**config.mk**
```make
export PLATFORM = asap7
export DESIGN_NAME = pc_fetch_unit
export DESIGN_NICKNAME = d
export VERILOG_FILES = /design/src/rtl/fetch_pkg.sv /design/src/rtl/pc_next_sel.sv /design/src/rtl/pc_fetch_unit.sv
export SDC_FILE = /design/constraint.sdc
export NUM_CORES = 1
export LEC_CHECK = 0
export ABC_CLOCK_PERIOD_IN_PS = 637
export BUFFER_PORTS_ARGS = -buffer_cell BUFx4_ASAP7_75t_R
export CORE_MARGIN = 0.75
export CORE_UTILIZATION = 30
export CORNER = WC
export DETAILED_ROUTE_END_ITERATION = 8
export PLACE_DENSITY_LB_ADDON = 0.05
export SLEW_MARGIN = 10
export SYNTH_ARGS = -nofsm -noshare
export SYNTH_HDL_FRONTEND = slang
export SYNTH_SLANG_ARGS = --single-unit
```
**constraint.sdc**
```tcl
# times in ps, capacitances in fF
create_clock -name i_clk -period 637 [get_ports i_clk]
set_input_delay 31.85 -clock i_clk [delete_from_list [all_inputs] [get_ports i_clk]]
set_output_delay 31.85 -clock i_clk [all_outputs]
set_load 0.5 [all_outputs]
```
**src/rtl/fetch_pkg.sv**
```systemverilog
// Shared types and constants for the instruction-fetch front end.
package fetch_pkg;
  localparam int unsigned INSN_BYTES = 4;
  localparam int unsigned INSN_W     = 32;

  typedef enum logic [1:0] {
    REQ   = 2'd0,
    WAIT  = 2'd1,
    HOLD  = 2'd2,
    FAULT = 2'd3
  } fetch_state_t;
endpackage

```
**src/rtl/pc_next_sel.sv**
```systemverilog
// Next-PC selection: redirect target, sequential pc+4, or hold.
// Alignment handling depends on PC_ALIGN_CHECK_EN.
module pc_next_sel
  import fetch_pkg::*;
#(
  parameter int unsigned ADDR_W = 64
) (
  input  logic [ADDR_W-1:0] pc,
  input  logic              redirect_valid,
  input  logic [ADDR_W-1:0] redirect_pc,
  input  logic              advance,
  output logic [ADDR_W-1:0] pc_next,
  output logic              fault_req
);
  localparam logic [ADDR_W-1:0] ALIGN_MASK = ADDR_W'(INSN_BYTES - 1);

  logic [ADDR_W-1:0] target;

  always_comb begin
`ifdef PC_ALIGN_CHECK_EN
    target    = redirect_pc;
    fault_req = redirect_valid && ((redirect_pc & ALIGN_MASK) != '0);
`else
    // Misaligned targets are silently rounded down to an instruction boundary.
    target    = redirect_pc & ~ALIGN_MASK;
    fault_req = 1'b0;
`endif
    if (redirect_valid)
      pc_next = target;
    else if (advance)
      pc_next = pc + ADDR_W'(INSN_BYTES);
    else
      pc_next = pc;
  end
endmodule

```
**src/rtl/pc_fetch_unit.sv**
```systemverilog
// PC register and single-outstanding instruction fetch sequencer with decode handshake.
// Optional misaligned-redirect fault state enabled by PC_ALIGN_CHECK_EN.
module pc_fetch_unit
  import fetch_pkg::*;
#(
  parameter int unsigned        ADDR_W       = 64,
  parameter logic [ADDR_W-1:0]  RESET_VECTOR = '0
) (
  input  logic              i_clk,
  input  logic              i_rst,
  output logic              o_imem_req_valid,
  output logic [ADDR_W-1:0] o_imem_addr,
  input  logic              i_imem_req_ready,
  input  logic              i_imem_rsp_valid,
  input  logic [INSN_W-1:0] i_imem_rsp_data,
  output logic              o_insn_valid,
  output logic [INSN_W-1:0] o_insn,
  output logic [ADDR_W-1:0] o_insn_pc,
  input  logic              i_dec_ready,
  input  logic              i_redirect_valid,
  input  logic [ADDR_W-1:0] i_redirect_pc,
  output logic              o_fault
);
  fetch_state_t      state;
  logic [ADDR_W-1:0] pc;
  logic [ADDR_W-1:0] pc_next;
  logic              drop;
  logic              advance;
  logic              fault_req;
  logic [INSN_W-1:0] insn;
  logic [ADDR_W-1:0] insn_pc;

  assign advance = (state == WAIT) && i_imem_rsp_valid && !drop && !i_redirect_valid;

  pc_next_sel #(.ADDR_W(ADDR_W)) u_pc_next_sel (
    .pc             (pc),
    .redirect_valid (i_redirect_valid),
    .redirect_pc    (i_redirect_pc),
    .advance        (advance),
    .pc_next        (pc_next),
    .fault_req      (fault_req)
  );

  always_ff @(posedge i_clk) begin
    if (i_rst) begin
      state   <= REQ;
      pc      <= RESET_VECTOR;
      drop    <= 1'b0;
      insn    <= '0;
      insn_pc <= '0;
    end else if (state != FAULT) begin
      pc <= pc_next;
      if (fault_req) begin
        state <= FAULT;
        drop  <= 1'b0;
      end else begin
        case (state)
          REQ: begin
            if (i_imem_req_ready) begin
              state <= WAIT;
              drop  <= i_redirect_valid;
            end
          end
          WAIT: begin
            if (i_redirect_valid) begin
              // A response coinciding with the redirect is the one being dropped,
              // so nothing remains outstanding and fetch restarts immediately.
              if (i_imem_rsp_valid) begin
                drop  <= 1'b0;
                state <= REQ;
              end else begin
                drop <= 1'b1;
              end
            end else if (i_imem_rsp_valid) begin
              if (drop) begin
                drop  <= 1'b0;
                state <= REQ;
              end else begin
                insn    <= i_imem_rsp_data;
                insn_pc <= pc;
                state   <= HOLD;
              end
            end
          end
          HOLD: begin
            if (i_redirect_valid || i_dec_ready)
              state <= REQ;
          end
          default: state <= REQ;
        endcase
      end
    end
  end

  assign o_imem_req_valid = (state == REQ) && !i_rst;
  assign o_imem_addr      = pc;
  assign o_insn_valid     = (state == HOLD);
  assign o_insn           = insn;
  assign o_insn_pc        = insn_pc;
  assign o_fault          = (state == FAULT);
endmodule

```
==> impl_results.md, run 1 <==
- CP endpoint kind: flop
- Fraction of synthesized cell area in xor and xnor cells: 0%
- Count leader, synth: BUFx2
- Pleak: 2495 nW
- Via density: 7.039
- GP Congestion: 0.5549
- Clock latency on the worst-skew pair: 134 ps
- Worst reg-to-reg path cell count: 6
- First-pass GRT wire length: 6292 um
- Ys async rst share: 0%
- Number of buffers created by CTS: 17
- Post-Syn Area: 135.2 sq um
- Post-layout nets: 1602
- # DRC: 0
- Starting density of the core: 30.32%
- CTS max path bufs: 2
- Min-Delay Path Class: primary input to flop
- Seq/Total Area, Yosys: 34.30%
- Reg area: 46.36 sq um
- Setup slack, reg-to-reg: 72 ps
- DR iter-0 viols: 175
- R2R Path Start: o_imem_addr[38]
- Final instance area: 174.4 sq um
- Final Skew: 7.683 ps
- Fillers: 2378
- Setup CP Type: flop to flop
- Max-cap viol count: 0
- Ports: 265
- Drt total wl: 4286 um
- Largest net degree at the start of global routing: 79
- Least-Margin Pin Slew: 257.9 ps
- Synthesized area per cell: 0.1138 sq um
- Seq cells post-synth: 159
- Share of layout cells above drive strength 1: 49.11%
- Final setup fails: 0
- Adder-cell area share of the yosys netlist: 0%
- Core area: 445.8 sq um
- CP Launch Type: flop
- Post-synthesis compound-gate area fraction: 23.27%
- Worst-path fanout max: 6
- Vias in the first global route: 10.86k
- DP Cell Count: 1456
- Commonest cells in the netlist: 186 x BUFx2, 178 x INVx1, 159 x DFFHQNx1
- ANT cells: 0
- Worst-path clk slew: 25 ps
- Critical path arrival: 676 ps
- H-tree depth: 4
- CTS tree: done
- Grt ovf: 0
- DRT Pass-1 Iters: 4
- DP HPWL: 3068 um
- Synth Instances: 1188
- Final period util: 88.63%
- R2r endpoint: o_imem_addr[62]
- Die ar.: 516.5 sq um
- Beginning of the critical path: o_imem_addr[38]
- PwrDens: 3417 nW/um^2
- Setup TNS: 0 ps
- Clock sink count: 159
- Count of final max-slew check failures: 0
- Die Height: 22.73 um
- Synth cell types: 33
- Tot GR Track Use: 10.09%
- DP Area: 155.6 sq um
- Crit path time final: 564.6 ps
- WP data required: 748 ps
- Post-route insts no fill: 1669
- Peak VDD IR: 2.038 mV
- Wirelength per Cell: 2.568 um
- CTS resizes: 0
- Final ANT Viol Nets: 0
- Clock root buffer: BUFx4
- Count of input and output buffers: 258
- Final Worst Setup Slack: 72.44 ps
- Slew margin rel.: 19.40%
- Highest Clock Rate: 1771 MHz
- Ranking of synthesized cells by area: DFFHQNx1 34%, BUFx2 10%, OA211x2 9.2%
- Final Power: 0.5960 mW
- Synth warn: 1
- DP Worst Slack: 76.43 ps
- Simple-gate share of the synthesized area: 26.05%
- Largest family of logic cells by synthesized area: simple AND/OR/NAND/NOR gates
- Die Width: 22.73 um
- Synth top area share: 34.30%
- Final hold vios: 0
- Main flop type after synthesis: DFFHQNx1
- Setup Buffers After CTS: 0
- Hold Crit Start: i_redirect_pc[17]
- RSZ-0062 raised after global routing: false
- Outcome: completed
- Core Rows: 78
- Area occupied by multi-input gates: 66.66 sq um
- Via count: 11.75k
- CP Capture Point: o_imem_addr[62]
- Synth area leader: DFFHQNx1
- Syn-to-layout area delta: 29.02%
## layout make-up
class,instances,area share [%]
multi-input cells,657,38.22
flip-flops and latches,159,26.59
repair buffers,483,24.78
inverters,178,4.506
clock buffers,26,2.943
well taps,156,2.608
clock inverters,6,0.2508
tie cells,4,0.1003
## per-layer routing
| metal | vias up | track usage [%] | wire length (um) |
|---|---|---|---|
| M1 | 4579 | - | - |
| M2 | 6449 | 23.66 | 1838 |
| M3 | 563 | 19.26 | 1987 |
| M4 | 157 | 3.644 | 316 |
| M5 | 0 | 2.887 | 144 |
| M6 | 0 | 0 | 0 |
| M7 | - | 0 | 0 |
## registers in the layout (all words and copies together), names as in the netlist
register     cells
o_insn          32
o_insn_pc       62
drop             1
state            2
o_imem_addr     62
## what timing repair did
item,in CTS,in global routing
endpoints found under the setup margin,0,0
hold buffers,171,10
hold endpoints to repair,96,10
## stage by stage
step | hold slack [ps] | utilization, %
after CTS | 0.03461 | 38.96
after global routing | 0.7354 | 39.12
after global placement | 89.16 | 34.91
after floorplan | 50.71 | -
after detailed placement | 87.33 | 34.91
final | 15.44 | 39.12
## power by group
part	total (mW)	internal, mW	switching (mW)	leakage [nW]
Combinational	0.112	0.0643	0.0460	1970
Sequential	0.257	0.248	0.00875	416
Clock	0.226	0.133	0.0929	112
## layout by cell type (no fill, tap or decap), types with 7 or more instances in the layout
cell type  count
BUFx4        259
BUFx2        215
INVx1        176
DFFHQNx1     159
NAND2x1      107
OA211x2      107
AO21x1        62
OR4x1         59
OR3x1         59
OR2x2         50
OA21x2        39
AOI21x1       23
BUFx10        21
AO22x1        18
OR5x1         17
NOR2x1        16
AND2x2        16
OAI21x1       15
AND3x1        14
AO32x1        13
OR4x2         10
INVx3          7
NOR3x1         7
AND4x1         7
## worst max-delay path: stages, from the launching register on
cell	delay [ps]
DFFHQNx1	106
OR4x1	77
OR5x1	84
OR5x1	90
OR4x1	83
NAND3x1	36
AND5x1	65
## worst min-delay path by stage
| stage | to | slack, ps | cells after the start |
|---|---|---|---|
| final | o_imem_addr[17] | 15 | 4 |
| after global routing | o_imem_addr[17] | 0.7 | 4 |
| after CTS | o_imem_addr[40] | 0.03 | 4 |
| after detailed placement | o_insn_pc[2] | 87 | 1 |
| after global placement | o_insn_pc[2] | 89 | 1 |
| after floorplan | o_imem_addr[21] | 51 | 2 |
## kinds of logic (layout without fill, tap and decap cells)
group           after synthesis  count (layout)
compound gates              285             285
simple gates                372             372
buf+inv                     371             693
flops                       159             159
other cells                   1               4
(Power assumes the default switching activity.)
==> run 2, diff against run 1 <==
Settings changed: ABC_CLOCK_PERIOD_IN_PS 637 to 500.
Clock period 637 ps to 500 ps, I/O delays scaled along.
==> impl_results.md, run 2 (same netlist as run 1, synthesis figures left out) <==
- Post-layout nets: 1733
- CP endpoint kind: flop
- Clock latency on the worst-skew pair: 136 ps
- M3 Routed Length: 2037 um
- Final Skew: 7.800 ps
- Post-route insts no fill: 1800
- DP Worst Slack: -15.76 ps
- Grt ovf: 0
- First-pass GRT wire length: 6475 um
- RSZ-0062 raised after global routing: true
- WP data required: 611 ps
- Worst path max stage delay: 93 ps
- DR iter-0 viols: 224
- Clock root buffer: BUFx4
- PwrDens: 4126 nW/um^2
- Count of final max-slew check failures: 0
- Setup CP Type: flop to flop
- Min-Delay Path Class: primary input to flop
- R2r endpoint: o_imem_addr[62]
- Wire length on M4: 358 um
- Final ANT Viol Nets: 0
- # DRC: 0
- Worst hold slack: 6.004 ps
- Final core area utilization: 41.39%
- CTS max path bufs: 2
- Syn-to-layout area delta: 36.50%
- Largest net degree at the start of global routing: 62
- Core area: 445.8 sq um
- Max stage delay cell, worst path: DFFHQNx1
- Worst-path clk slew: 26 ps
- Max-cap viol count: 0
- Worst hold stages: 4
- Family with the most delay on the worst path: simple AND/OR/NAND/NOR gates
- Slew margin rel.: 21.36%
- Drt total wl: 4402 um
- DP HPWL: 3247 um
- H-tree depth: 4
- Final period util: 102.5%
- Worst-path fanout max: 4
- CP Launch Type: flop
- Die Height: 22.73 um
- Via count: 12.18k
- Least-Margin Pin Slew: 251.7 ps
- Die Width: 22.73 um
- Hold Path End: o_imem_addr[40]
- Via density: 6.764
- Critical path arrival: 623 ps
- Number of buffers created by CTS: 17
- Final hold vios: 0
- Peak VDD IR: 3.011 mV
- Ports: 265
- Top sig layer: M5
- DP Cell Count: 1554
- Outcome: complete, but fails checks
- Wirelength per Cell: 2.446 um
- DRT Pass-1 Iters: 4
- Clock sink count: 159
- R2R Path Start: o_imem_addr[35]
- Most frequent cells in the layout: 321 x BUFx2, 259 x BUFx4, 176 x INVx1, 159 x DFFHQNx1
- Final Worst Setup Slack: -12.41 ps
- Final setup fails: 10
- Most common cell after layout, fill and taps aside: BUFx2
- Bufs and invs on worst path: 0
- Tot GR Track Use: 10.38%
- Worst reg-to-reg path cell count: 6
- Pleak: 2686 nW
- Crit path time final: 512.4 ps
- GP Congestion: 0.5670
- Core Rows: 78
- Beginning of the critical path: o_imem_addr[35]
- Vias in the first global route: 11.16k
- Violated checks: setup timing
- Fillers: 2493
- Starting density of the core: 30.32%
- CTS tree: done
- Cell Chain, Critical Path: OR4x1 > OR5x1 > OR5x1 > OR4x1 > NAND3x1 > AND5x1
- Hold Crit Start: i_rst
- WL M2: 1876 um
- Highest Clock Rate: 1952 MHz
- Setup slack, reg-to-reg: -12 ps
- Count of input and output buffers: 258
- Share of layout cells above drive strength 1: 53.47%
- Die ar.: 516.5 sq um
- ANT cells: 0
==> run 2: per-layer routing <==
| layer | up-vias | GRT usage, % |
|---|---|---|
| M1 | 4841 | - |
| M2 | 6580 | 24.39 |
| M3 | 596 | 19.82 |
| M4 | 158 | 4.107 |
| M5 | 0 | 2.510 |
| M6 | 0 | 0 |
| M7 | - | 0 |
==> run 2: what timing repair did <==
action	CTS	global route
resized for setup	9	6
pin swaps	27	26
setup endpoints to repair	23	30
hold buffers	178	18
hold endpoints to repair	96	18
setup buffers	13	5
==> run 2: power by group <==
part | leakage [nW] | internal [mW] | total [mW] | switching, mW
clock | 107 | 0.161 | 0.282 | 0.121
sequential | 416 | 0.316 | 0.324 | 0.00781
combinational | 2160 | 0.0886 | 0.155 | 0.0642
total | 2690 | 0.566 | 0.761 | 0.193
==> run 2: final cells by class <==
class / count / area (sq um) / share of cell area (%)
clock buffer: 26 / 4.899 / 2.655
clock inverter: 6 / 0.4666 / 0.2529
inverter: 178 / 7.859 / 4.259
multi-input combinational: 657 / 66.83 / 36.22
tap: 156 / 4.549 / 2.465
tie: 4 / 0.1750 / 0.09482
timing repair buffer: 614 / 53.36 / 28.92
sequential: 159 / 46.36 / 25.13
==> run 2: how the worst max path moves through the flow <==
stage	cells after the start	slack (ps)	end
finish	6	-12	o_imem_addr[62]
global placement	8	-13	o_imem_addr[42]
CTS	6	-14	o_imem_addr[62]
floorplan	8	-58	o_imem_addr[39]
global route	8	-21	o_imem_addr[42]
detailed placement	6	-16	o_imem_addr[62]
==> run 2: worst register-to-register path, delay by kind of cell, from the launching register on <==
| family | cells | stage delay [ps] |
|---|---|---|
| DFF | 1 | 93 |
| and+or+nand+nor | 6 | 396 |
==> run 2: per-stage QoR <==
step,power (mW),TNS [ps],instance area [sq um]
6_report,0.7613,-50.04,184.5
5_1_grt,0.7897,-239.2,184.5
4_1_cts,0.7667,-42.77,182.7
3_5_place_dp,0.4688,-124.2,163.2
3_3_place_gp,0.4691,-102.2,163.2
2_1_floorplan,0.4157,-283.3,135.5
